<file path="config.mk">
export PLATFORM = ihp-sg13g2
export DESIGN_NAME = spi_master_tx
export DESIGN_NICKNAME = d
export VERILOG_FILES = /design/src/rtl/spi_pkg.sv /design/src/rtl/spi_tick_gen.sv /design/src/rtl/spi_master_tx.sv
export SDC_FILE = /design/constraint.sdc
export NUM_CORES = 1
export LEC_CHECK = 0
export ABC_AREA = 1
export BUFFER_PORTS_ARGS = -buffer_cell sg13g2_buf_2
export CORE_ASPECT_RATIO = 0.7
export CORE_MARGIN = 22
export CORE_UTILIZATION = 31
export DETAILED_ROUTE_END_ITERATION = 8
export PLACE_DENSITY_LB_ADDON = 0.12
export SLEW_MARGIN = 20
export SYNTH_ARGS = -nofsm -noshare
export SYNTH_HDL_FRONTEND = slang
export SYNTH_SLANG_ARGS = --single-unit
</file>
<file path="constraint.sdc">
create_clock -name i_clk -period 2.35 [get_ports i_clk]
set_input_delay 0.235 -clock i_clk [delete_from_list [all_inputs] [get_ports i_clk]]
set_output_delay 0.235 -clock i_clk [all_outputs]
set_load 0.01 [all_outputs]
</file>
<file path="src/rtl/spi_pkg.sv">
// Shared SPI definitions: master FSM states and default frame/clock parameters
// used by the master and by the SPI_slave benches.
package spi_pkg;

    localparam int SPI_DATA_WIDTH_DEFAULT  = 8;
    localparam int SPI_HALF_PERIOD_DEFAULT = 12;

    typedef enum logic [2:0] {
        IDLE  = 3'd0,
        SETUP = 3'd1,
        HIGH  = 3'd2,
        LOW   = 3'd3,
        HOLD  = 3'd4,
        GAP   = 3'd5
    } spi_state_e;

    // Counter width able to hold 0..n-1, never narrower than one bit.
    function automatic int cnt_width(input int n);
        if (n > 1) begin
            return $clog2(n);
        end else begin
            return 1;
        end
    endfunction

endpackage

</file>
<file path="src/rtl/spi_tick_gen.sv">
// Half-period timer: counts 0..HALF_PERIOD-1 and flags the wrap cycle as a tick.
// i_clear holds the count at zero so every FSM state starts a fresh half-period.
module spi_tick_gen
    import spi_pkg::*;
#(
    parameter int HALF_PERIOD = SPI_HALF_PERIOD_DEFAULT
) (
    input  logic i_clk,
    input  logic i_rst,
    input  logic i_clear,
    output logic o_tick
);

    localparam int CNT_W = cnt_width(HALF_PERIOD);
    localparam logic [CNT_W-1:0] CNT_LAST = CNT_W'(HALF_PERIOD - 1);

    logic [CNT_W-1:0] cnt_r;

    // Half-period counter with clear and wrap.
    always_ff @(posedge i_clk or negedge i_rst) begin
        if (!i_rst) begin
            cnt_r <= {CNT_W{1'b0}};
        end else if (i_clear) begin
            cnt_r <= {CNT_W{1'b0}};
        end else if (cnt_r == CNT_LAST) begin
            cnt_r <= {CNT_W{1'b0}};
        end else begin
            cnt_r <= cnt_r + CNT_W'(1);
        end
    end

    assign o_tick = (cnt_r == CNT_LAST);

endmodule

</file>
<file path="src/rtl/spi_master_tx.sv">
// SPI mode-0 master: shifts one word out on o_mosi MSB first while capturing
// i_miso on each rising SCK edge, framed by CS setup, hold and deselect gaps.
module spi_master_tx
    import spi_pkg::*;
#(
    parameter int DATA_WIDTH  = SPI_DATA_WIDTH_DEFAULT,
    parameter int HALF_PERIOD = SPI_HALF_PERIOD_DEFAULT
) (
    input  logic                  i_clk,
    input  logic                  i_rst,
    input  logic                  i_start,
    input  logic [DATA_WIDTH-1:0] i_data,
    input  logic                  i_miso,
    output logic                  o_sck,
    output logic                  o_mosi,
    output logic                  o_cs,
    output logic                  o_ready,
    output logic                  o_busy,
    output logic                  o_done,
    output logic [DATA_WIDTH-1:0] o_rx_data
);

    localparam int BIT_CNT_W = cnt_width(DATA_WIDTH);
    localparam logic [BIT_CNT_W-1:0] BIT_LAST = BIT_CNT_W'(DATA_WIDTH - 1);

    spi_state_e            state_r;
    logic [DATA_WIDTH-1:0] shift_tx_r;
    logic [DATA_WIDTH-1:0] shift_rx_r;
    logic [DATA_WIDTH-1:0] rx_data_r;
    logic [BIT_CNT_W-1:0]  bit_cnt_r;
    logic                  last_bit_r;
    logic                  sck_r;
    logic                  cs_r;
    logic                  ready_r;
    logic                  busy_r;
    logic                  done_r;
    logic                  tick_s;
    logic                  tick_clr_s;

    // Timer is held cleared while idle; every other state is entered on a wrap.
    always_comb begin
        tick_clr_s = 1'b0;
        if (state_r == IDLE) begin
            tick_clr_s = 1'b1;
        end else begin
            tick_clr_s = 1'b0;
        end
    end

    spi_tick_gen #(
        .HALF_PERIOD (HALF_PERIOD)
    ) u_tick_gen (
        .i_clk   (i_clk),
        .i_rst   (i_rst),
        .i_clear (tick_clr_s),
        .o_tick  (tick_s)
    );

    // Frame sequencer with registered pin and handshake outputs.
    always_ff @(posedge i_clk or negedge i_rst) begin
        if (!i_rst) begin
            state_r    <= IDLE;
            shift_tx_r <= {DATA_WIDTH{1'b0}};
            shift_rx_r <= {DATA_WIDTH{1'b0}};
            rx_data_r  <= {DATA_WIDTH{1'b0}};
            bit_cnt_r  <= {BIT_CNT_W{1'b0}};
            last_bit_r <= 1'b0;
            sck_r      <= 1'b0;
            cs_r       <= 1'b1;
            ready_r    <= 1'b1;
            busy_r     <= 1'b0;
            done_r     <= 1'b0;
        end else begin
            done_r <= 1'b0;
            case (state_r)
                IDLE: begin
                    if (i_start) begin
                        shift_tx_r <= i_data;
                        shift_rx_r <= {DATA_WIDTH{1'b0}};
                        bit_cnt_r  <= {BIT_CNT_W{1'b0}};
                        last_bit_r <= 1'b0;
                        cs_r       <= 1'b0;
                        busy_r     <= 1'b1;
                        ready_r    <= 1'b0;
                        state_r    <= SETUP;
                    end
                end
                SETUP: begin
                    if (tick_s) begin
                        sck_r      <= 1'b1;
                        shift_rx_r <= {shift_rx_r[DATA_WIDTH-2:0], i_miso};
                        state_r    <= HIGH;
                    end
                end
                HIGH: begin
                    if (tick_s) begin
                        sck_r <= 1'b0;
                        // The last bit stays on MOSI through HOLD; otherwise advance.
                        if (bit_cnt_r == BIT_LAST) begin
                            last_bit_r <= 1'b1;
                        end else begin
                            last_bit_r <= 1'b0;
                            shift_tx_r <= {shift_tx_r[DATA_WIDTH-2:0], 1'b0};
                            bit_cnt_r  <= bit_cnt_r + BIT_CNT_W'(1);
                        end
                        state_r <= LOW;
                    end
                end
                LOW: begin
                    if (tick_s) begin
                        if (last_bit_r) begin
                            state_r <= HOLD;
                        end else begin
                            sck_r      <= 1'b1;
                            shift_rx_r <= {shift_rx_r[DATA_WIDTH-2:0], i_miso};
                            state_r    <= HIGH;
                        end
                    end
                end
                HOLD: begin
                    if (tick_s) begin
                        cs_r       <= 1'b1;
                        done_r     <= 1'b1;
                        rx_data_r  <= shift_rx_r;
                        shift_tx_r <= {DATA_WIDTH{1'b0}};
                        state_r    <= GAP;
                    end
                end
                GAP: begin
                    if (tick_s) begin
                        ready_r <= 1'b1;
                        busy_r  <= 1'b0;
                        state_r <= IDLE;
                    end
                end
                default: begin
                    sck_r      <= 1'b0;
                    cs_r       <= 1'b1;
                    shift_tx_r <= {DATA_WIDTH{1'b0}};
                    ready_r    <= 1'b1;
                    busy_r     <= 1'b0;
                    state_r    <= IDLE;
                end
            endcase
        end
    end

    assign o_sck     = sck_r;
    assign o_mosi    = shift_tx_r[DATA_WIDTH-1];
    assign o_cs      = cs_r;
    assign o_ready   = ready_r;
    assign o_busy    = busy_r;
    assign o_done    = done_r;
    assign o_rx_data = rx_data_r;

endmodule
</file>
==> results of run 1 <==
power by group through the flow:
stage | combinational [uW] | clock [uW] | sequential [uW]
3_5_place_dp | 590 | 0 | 1190
3_3_place_gp | 597 | 0 | 1190
2_1_floorplan | 430 | 0 | 1180
5_1_grt | 674 | 329 | 1190
6_report | 581 | 291 | 1180
4_1_cts | 590 | 304 | 1180
worst max-delay path by stage:
stage                        startpoint       endpoint  slack (ns)
floorplan           u_tick_gen.cnt_r[0]  shift_tx_r[0]        1.40
global placement             state_r[0]   o_rx_data[5]        1.04
detailed placement           state_r[1]   o_rx_data[4]        1.06
CTS                          state_r[1]   o_rx_data[4]        1.05
global route                 state_r[2]  shift_rx_r[2]        0.93
finish                       state_r[1]   o_rx_data[6]        1.05
critical path, delay by kind of cell, from the launching register on:
family                 cells  cell delay, ns
AND/OR/NAND/NOR            3            0.52
flip-flops                 1            0.23
buffers and inverters      1            0.23
multiplexers               1            0.19
layer usage:
metal,GRT usage,routed length [um],share of wire,up-vias
Metal5,0,0,0,-
Metal4,0,50,0.0088,0
Metal3,0.0682,2800,0.49,13
Metal2,0.0809,2840,0.50,644
Metal1,-,-,-,822
cells by family after synthesis:
logic type / count (synthesis) / synth area share
buf+inv: 31 / 0.0516
simple gates: 121 / 0.280
compound gates: 21 / 0.0548
flops: 40 / 0.563
mux: 8 / 0.0417
xor+xnor: 2 / 0.00835
area by class of cell:
type	instances	area, um^2
clock buffer	9	131
fill	732	7090
timing repair buffer	36	307
sequential	40	1960
multi-input combinational	152	1340
inverter	28	154
sequential cells by signal, indices dropped and copies added (netlist names):
register and flops:
o_sck 1, o_busy 1, o_cs 1, u_tick_gen.cnt_r 4
shift_tx_r 8, shift_rx_r 8, bit_cnt_r 3, o_rx_data 8
last_bit_r 1, o_done 1, state_r 3, o_ready 1
through the flow:
step | util | instance area (um^2)
2_1_floorplan | - | 3480
3_3_place_gp | 0.343 | 3760
3_5_place_dp | 0.343 | 3760
4_1_cts | 0.354 | 3890
5_1_grt | 0.354 | 3890
6_report | 0.354 | 3890
synthesized netlist by cell type (all sizes together) (2+ instances only):
cell     n
nand4    2
a21oi    7
nand2   75
xnor2    2
dfrbpq  40
o21ai   14
buf      3
nor2    17
inv     28
mux2     8
nor3     6
nand3   15
nor2b    5
==> flow_summary.toml, run 1 <==
[detailed_routing]
drt-total-wl_um = 5680
firstDrtPassIters = 4
viasPerCell = 5.58
drt-initial-drc-count = 63
wl_per_cell_um = 21.4
drcViolationCount = 0
ant_nets = 0
vias = 1479

[synth]
yosysWarnings = 1
synth_cells = 223
ys_ff_latch = 40
synth_flop_cell = "dfrbpq_1"
yosysUniqueCellTypes = 20
synth_fp_nets = 235
ys_top_cells_by_area = "dfrbpq_1, nand2_1, inv_1, mux2_1, nand3_1"
avgSynthCellArea_um2 = 15.6
synth_top_area_cell = "dfrbpq_1"
synth-seq-area-share = 0.563
synth_area_um2 = 3480
synth.top_cell.area_share = 0.563

[power_and_ir_drop]
p_total_uw = 2050
p_leak_uw = 0.454
clockPowerShare = 0.142
vdd_drop_max_mv = 5.02
power_frac_comb = 0.284
power_switching_uw = 597
power-per-cell-area_nw_per_um2 = 527
pwr-share-seq = 0.575
p_int_uw = 1450
switching_share = 0.291

[cells_and_area]
layout_common_cells = "nand2_1, dfrbpq_1, inv_1, buf_2, nand3_1"
area_delta_synth_final_pct = 11.8
num-nets-final = 279
n_antenna_cell = 0
layout_commonest_cell = "nand2_1"
final_cells = 265
drive_gt1_frac = 0.170

[timing]
setup_viol = 0
fin_ws_ns = 1.05
maxSlewViolCount = 0
drv_fanout = 0
fmax_ghz = 0.771
worst-slew-pin-transition_ns = 0.465
clock_skew_ns = 0.0104
rsz0062_at_grt = "false"
tns_ns = 0
period_needed_ns = 1.30
whs_ns = 0.174
maxSlewHeadroom = 0.815
fin_crit_sh = 0.552
finalHoldViolations = 0

[setup_path]
critPathCaptureType = "flop"
worstSetupStartpointType = "flop"
path_max_fanout = 6
worstPathRequired_ns = 2.46
reg2reg_from = "state_r[1]"
slowest_delay_ns = 0.25
slowest_stage = "nor2_1"
crit_chain = "nor2_2, nand2_1, nor2_1, buf_1, mux2_1"
path_class = "flop to flop"
rr_worst_depth = 5
cp.arrival_ns = 1.41
regToRegSetupSlack_ns = 1.05
r2r-end = "o_rx_data[6]"

[placed_design]
place_inst = 256
place_ws_ns = 1.06
port_buffers = 25
place_congestion = 0.462
hpwl_um = 4410

[global_route]
grt_max_degree = 9
grt-ovfl-total = 0
grt_pass1_vias = 1596
antenna_found_initial = 0
grt_first_pass_wirelength_um = 9090
track_usage = 0.0370

[floorplanning]
core.rowCount = 23
taps = 0
dieWidth_um = 171
ioPinCount = 26
die_h_um = 133
initial_core_util = 0.317
fp.dieArea_um2 = 22600
core_area_um2 = 11000

[cts]
holdBufCountCts = 0
clock_path_buffers = 2
cts_num_sinks = 40
clk-insertion-delay-late_ns = 0.23
cts_tree = "done"
h-tree-depth = 3
root_buffer = "buf_4"
cts_resized = 0
cts_made_buffers = 9
clkSlewWorstSetupHoldPaths_ns = 0.04
cts_setup_buffers = 0

[hold_path]
min_path_cells = 3
min-delay-start = "i_miso"
whs_endpoint = "shift_rx_r[0]"
holdCritPathClass = "input pin to flop"

[flow_run]
max_cap_viol_count = 0

[run_status]
status = "finished clean"
Power figures use the tool's default switching activity.
==> inputs of run 2 (changes only) <==
clock period = 1.08 ns   (was 2.35 ns; I/O delays follow)
==> flow_summary.toml, run 2 (synthesis results as in run 1) <==
[placed_design]
hpwl_um = 4670
place_inst = 283
place_ws_ns = 0.0494
place_congestion = 0.461
port_buffers = 25

[detailed_routing]
wl_metal2_um = 3050
viasPerCell = 5.20
wl_metal3_um = 3030
ant_nets = 0
drcViolationCount = 0
vias = 1540
drt-total-wl_um = 6080
wl_metal4_um = 6
firstDrtPassIters = 4
highest_layer = "Metal4"
wl_per_cell_um = 20.6
drt-initial-drc-count = 37

[timing]
worst-slew-pin-transition_ns = 0.228
fmax_ghz = 0.981
rsz0062_at_grt = "true"
finalHoldViolations = 0
period_needed_ns = 1.02
fin_crit_sh = 0.943
maxSlewViolCount = 0
fin_ws_ns = 0.0610
maxSlewHeadroom = 0.909
clock_skew_ns = 0.00478
drv_fanout = 0
setup_viol = 0

[floorplanning]
dieWidth_um = 171
core.rowCount = 23
ioPinCount = 26
die_h_um = 133
taps = 0
initial_core_util = 0.317
core_area_um2 = 11000
fp.dieArea_um2 = 22600

[cts]
cts_num_sinks = 40
clk-insertion-delay-late_ns = 0.23
cts_tree = "done"
cts_made_buffers = 9
clkSlewWorstSetupHoldPaths_ns = 0.04
h-tree-depth = 3
clock_path_buffers = 2
holdBufCountCts = 0
root_buffer = "buf_4"

[power_and_ir_drop]
p_total_uw = 4990
vdd_drop_max_mv = 14.0
power-per-cell-area_nw_per_um2 = 1160
p_leak_uw = 0.431

[cells_and_area]
area_delta_synth_final_pct = 24.0
layout_common_cells = "nand2_1, dfrbpq_1, buf_2, inv_1, buf_1"
n_antenna_cell = 0
final_cells = 296
num-nets-final = 310
post-route-util = 0.393
layout_commonest_cell = "nand2_1"
drive_gt1_frac = 0.297

[setup_path]
worstPathRequired_ns = 1.19
path_class = "flop to flop"
worstSetupStartpointType = "flop"
critPathCaptureType = "flop"
path_max_fanout = 4
cp.arrival_ns = 1.13

[global_route]
grt_max_degree = 9
grt-ovfl-total = 0
grt_first_pass_wirelength_um = 9670
antenna_found_initial = 0
grt_pass1_vias = 1704
track_usage = 0.0391

[hold_path]
holdCritPathClass = "input pin to flop"

[run_status]
status = "finished clean"

[flow_run]
max_cap_viol_count = 0
run 2: cell types whose count changed in the layout (fill, tap and decap cells not counted), moves of 4 or more:
cell     before  now
buf_4         9   13
nand2_1      72   52
buf_8         0    4
buf_2        25   34
buf_1        11   25
nand2_2       3   23
run 2: critical path: stages, from the launching register on:
cell and delay, ns:
dfrbpq_2 0.19, nand2_2 0.08, nor3_2 0.09, buf_2 0.12
nor2_2 0.05, nor2_2 0.11, nand2_2 0.10, buf_4 0.10
nand2_1 0.03, nand2_1 0.04
run 2: worst paths after layout:
| check | from | endpoint | slack (ns) | depth (start not counted) |
|---|---|---|---|---|
| min in group asynchronous | i_rst | shift_rx_r[1] | 0.08 | 1 |
| worst min-delay path | i_miso | shift_rx_r[0] | 0.04 | 3 |
| max in group asynchronous | i_rst | o_rx_data[1] | 0.63 | 3 |
| worst max-delay path | u_tick_gen.cnt_r[1] | shift_tx_r[6] | 0.06 | 9 |
| worst min register to register | shift_tx_r[7] | shift_tx_r[7] | 0.29 | 2 |
| worst max register to register | u_tick_gen.cnt_r[1] | shift_tx_r[6] | 0.06 | 9 |
run 2: timing repair:
action / CTS / global route
setup buffers: 0 / 4
endpoints found under the setup margin: 0 / 31
resized for setup: 0 / 32
run 2: final cells by class:
class,count,area [um^2]
clock buffer,9,131
fill,723,6660
inverter,28,158
timing repair buffer,67,642
multi-input combinational,152,1420
sequential,40,1960
run 2: metrics by stage:
stage	TNS (ns)	hold slack [ns]	area [um^2]
after CTS	0	0.0338	4140
after global placement	0	0.277	4010
final	0	0.0436	4310
after detailed placement	0	0.278	4010
after floorplan	0	0.205	3480
after global routing	-0.356	0.0229	4310
run 2: power breakdown:
group          total (uW)  switching [uW]  internal [uW]
combinational        1790             991            797
sequential           2570             123           2440
clock                 635             330            305
run 2: routing by layer:
| layer | GRT usage | vias up |
|---|---|---|
| Metal5 | 0 | - |
| Metal4 | 0 | 0 |
| Metal3 | 0.0745 | 4 |
| Metal2 | 0.0821 | 650 |
| Metal1 | - | 886 |
==> inputs of run 3 (changes only) <==
PLACE_DENSITY = 0.61   (was unset)
PLACE_DENSITY_LB_ADDON = unset   (was 0.12)
TNS_END_PERCENT = 100   (was unset)
==> flow_summary.toml, run 3 (synthesis results as in run 1) <==
[cells_and_area]
area_delta_synth_final_pct = 24.2
final_cells = 306
multi_input_area_um2 = 1390
layout_commonest_cell = "nand2_1"
postLayoutCellArea_um2 = 4320
drive_gt1_frac = 0.248
fill_cells = 711
num-nets-final = 320
n_antenna_cell = 0
regArea_um2 = 1970
layout_common_cells = "nand2_1, buf_1, dfrbpq_1, buf_2, inv_1"

[setup_path]
worstSetupStartpointType = "flop"
reg2reg_from = "u_tick_gen.cnt_r[0]"
cp.arrival_ns = 1.18
crit_start = "u_tick_gen.cnt_r[0]"
r2r-end = "shift_tx_r[0]"
regToRegSetupSlack_ns = 0.002
path_class = "flop to flop"
path_max_fanout = 5
critPathCaptureType = "flop"
rr_worst_depth = 7
worstPathRequired_ns = 1.18
endpoint = "shift_tx_r[0]"

[detailed_routing]
wl_per_cell_um = 20.6
viasPerCell = 5.47
vias = 1673
drcViolationCount = 0
drt-initial-drc-count = 64
ant_nets = 0
firstDrtPassIters = 4
drt-total-wl_um = 6310

[cts]
clock_path_buffers = 2
cts_tree = "done"
cts_num_sinks = 40
cts_made_buffers = 9
h-tree-depth = 3
clk-insertion-delay-late_ns = 0.23
root_buffer = "buf_4"
holdBufCountCts = 0
clkSlewWorstSetupHoldPaths_ns = 0.04

[global_route]
track_usage = 0.0386
grt_first_pass_wirelength_um = 9940
grt_pass1_vias = 1757
antenna_found_initial = 0
grt_max_degree = 9
grt-ovfl-total = 0

[timing]
period_needed_ns = 1.08
maxSlewHeadroom = 0.911
maxSlewViolCount = 0
clock_skew_ns = 0.00762
worst-slew-pin-transition_ns = 0.223
fmax_ghz = 0.928
whs_ns = 0.0588
drv_fanout = 0
finalHoldViolations = 0
rsz0062_at_grt = "true"
fin_crit_sh = 0.998
setup_viol = 0
tns_ns = 0

[floorplanning]
taps = 0
core_area_um2 = 11000
ioPinCount = 26
initial_core_util = 0.317
die_h_um = 133
fp.dieArea_um2 = 22600
core.rowCount = 23
dieWidth_um = 171

[placed_design]
place_congestion = 0.468
port_buffers = 25
dpl-instance-area_um2 = 3980
hpwl_um = 4810
place_inst = 282

[power_and_ir_drop]
pwr-share-seq = 0.512
vdd_drop_max_mv = 39.1
power-per-cell-area_nw_per_um2 = 1160
power_switching_uw = 1470
power_frac_comb = 0.364
p_int_uw = 3540
clockPowerShare = 0.124
p_total_uw = 5010
p_leak_uw = 0.433
switching_share = 0.293

[hold_path]
holdCritPathClass = "input pin to flop"

[flow_run]
max_cap_viol_count = 0

[run_status]
status = "finished clean"
==> run 3: power groups by stage <==
stage	Clock [uW]	Sequential, uW	Combinational, uW
floorplan	0	2570	935
global placement	0	2570	1490
detailed placement	0	2570	1510
CTS	643	2550	1560
global route	699	2590	2030
finish	620	2560	1820
==> run 3: repair_timing <==
| action | CTS | global route |
|---|---|---|
| gates resized for setup | 2 | 20 |
| pin swaps | 0 | 26 |
| setup buffers | 1 | 14 |
| endpoints found under the setup margin | 10 | 30 |
==> run 3: cell type report <==
class,instances,area share
clock buffers,9,0.0302
inverters,28,0.0365
multi-input cells,152,0.322
flip-flops and latches,40,0.455
repair buffers,77,0.156
==> run 3: worst max-delay path, stage by stage (launching register included) <==
cell      delay [ns]
dfrbpq_2        0.19
nand2_2         0.10
nor3_2          0.19
nor2_2          0.09
nor2_2          0.11
buf_8           0.11
nand3_1         0.11
nand2_2         0.05
==> run 3: metal layers <==
metal / wire [um] / share of wire / global-route usage
Metal2: 3310 / 0.52 / 0.0858
Metal5: 22 / 0.0035 / 0
Metal3: 2910 / 0.46 / 0.0702
Metal4: 72 / 0.011 / 0
==> run 3: worst min-delay path by stage <==
stage | from | to | depth (start not counted)
finish | i_miso | shift_rx_r[0] | 3
global route | i_miso | shift_rx_r[0] | 3
CTS | i_miso | shift_rx_r[0] | 3
detailed placement | shift_tx_r[7] | shift_tx_r[7] | 2
global placement | shift_tx_r[3] | shift_tx_r[3] | 2
floorplan | i_rst | bit_cnt_r[0] | 0
==> run 3: through the flow <==
step,setup slack [ns],util
after floorplan,0.131,-
after global placement,-0.00394,0.363
after detailed placement,-0.0808,0.363
after CTS,0.0146,0.376
after global routing,-0.0813,0.394
final,0.00243,0.394
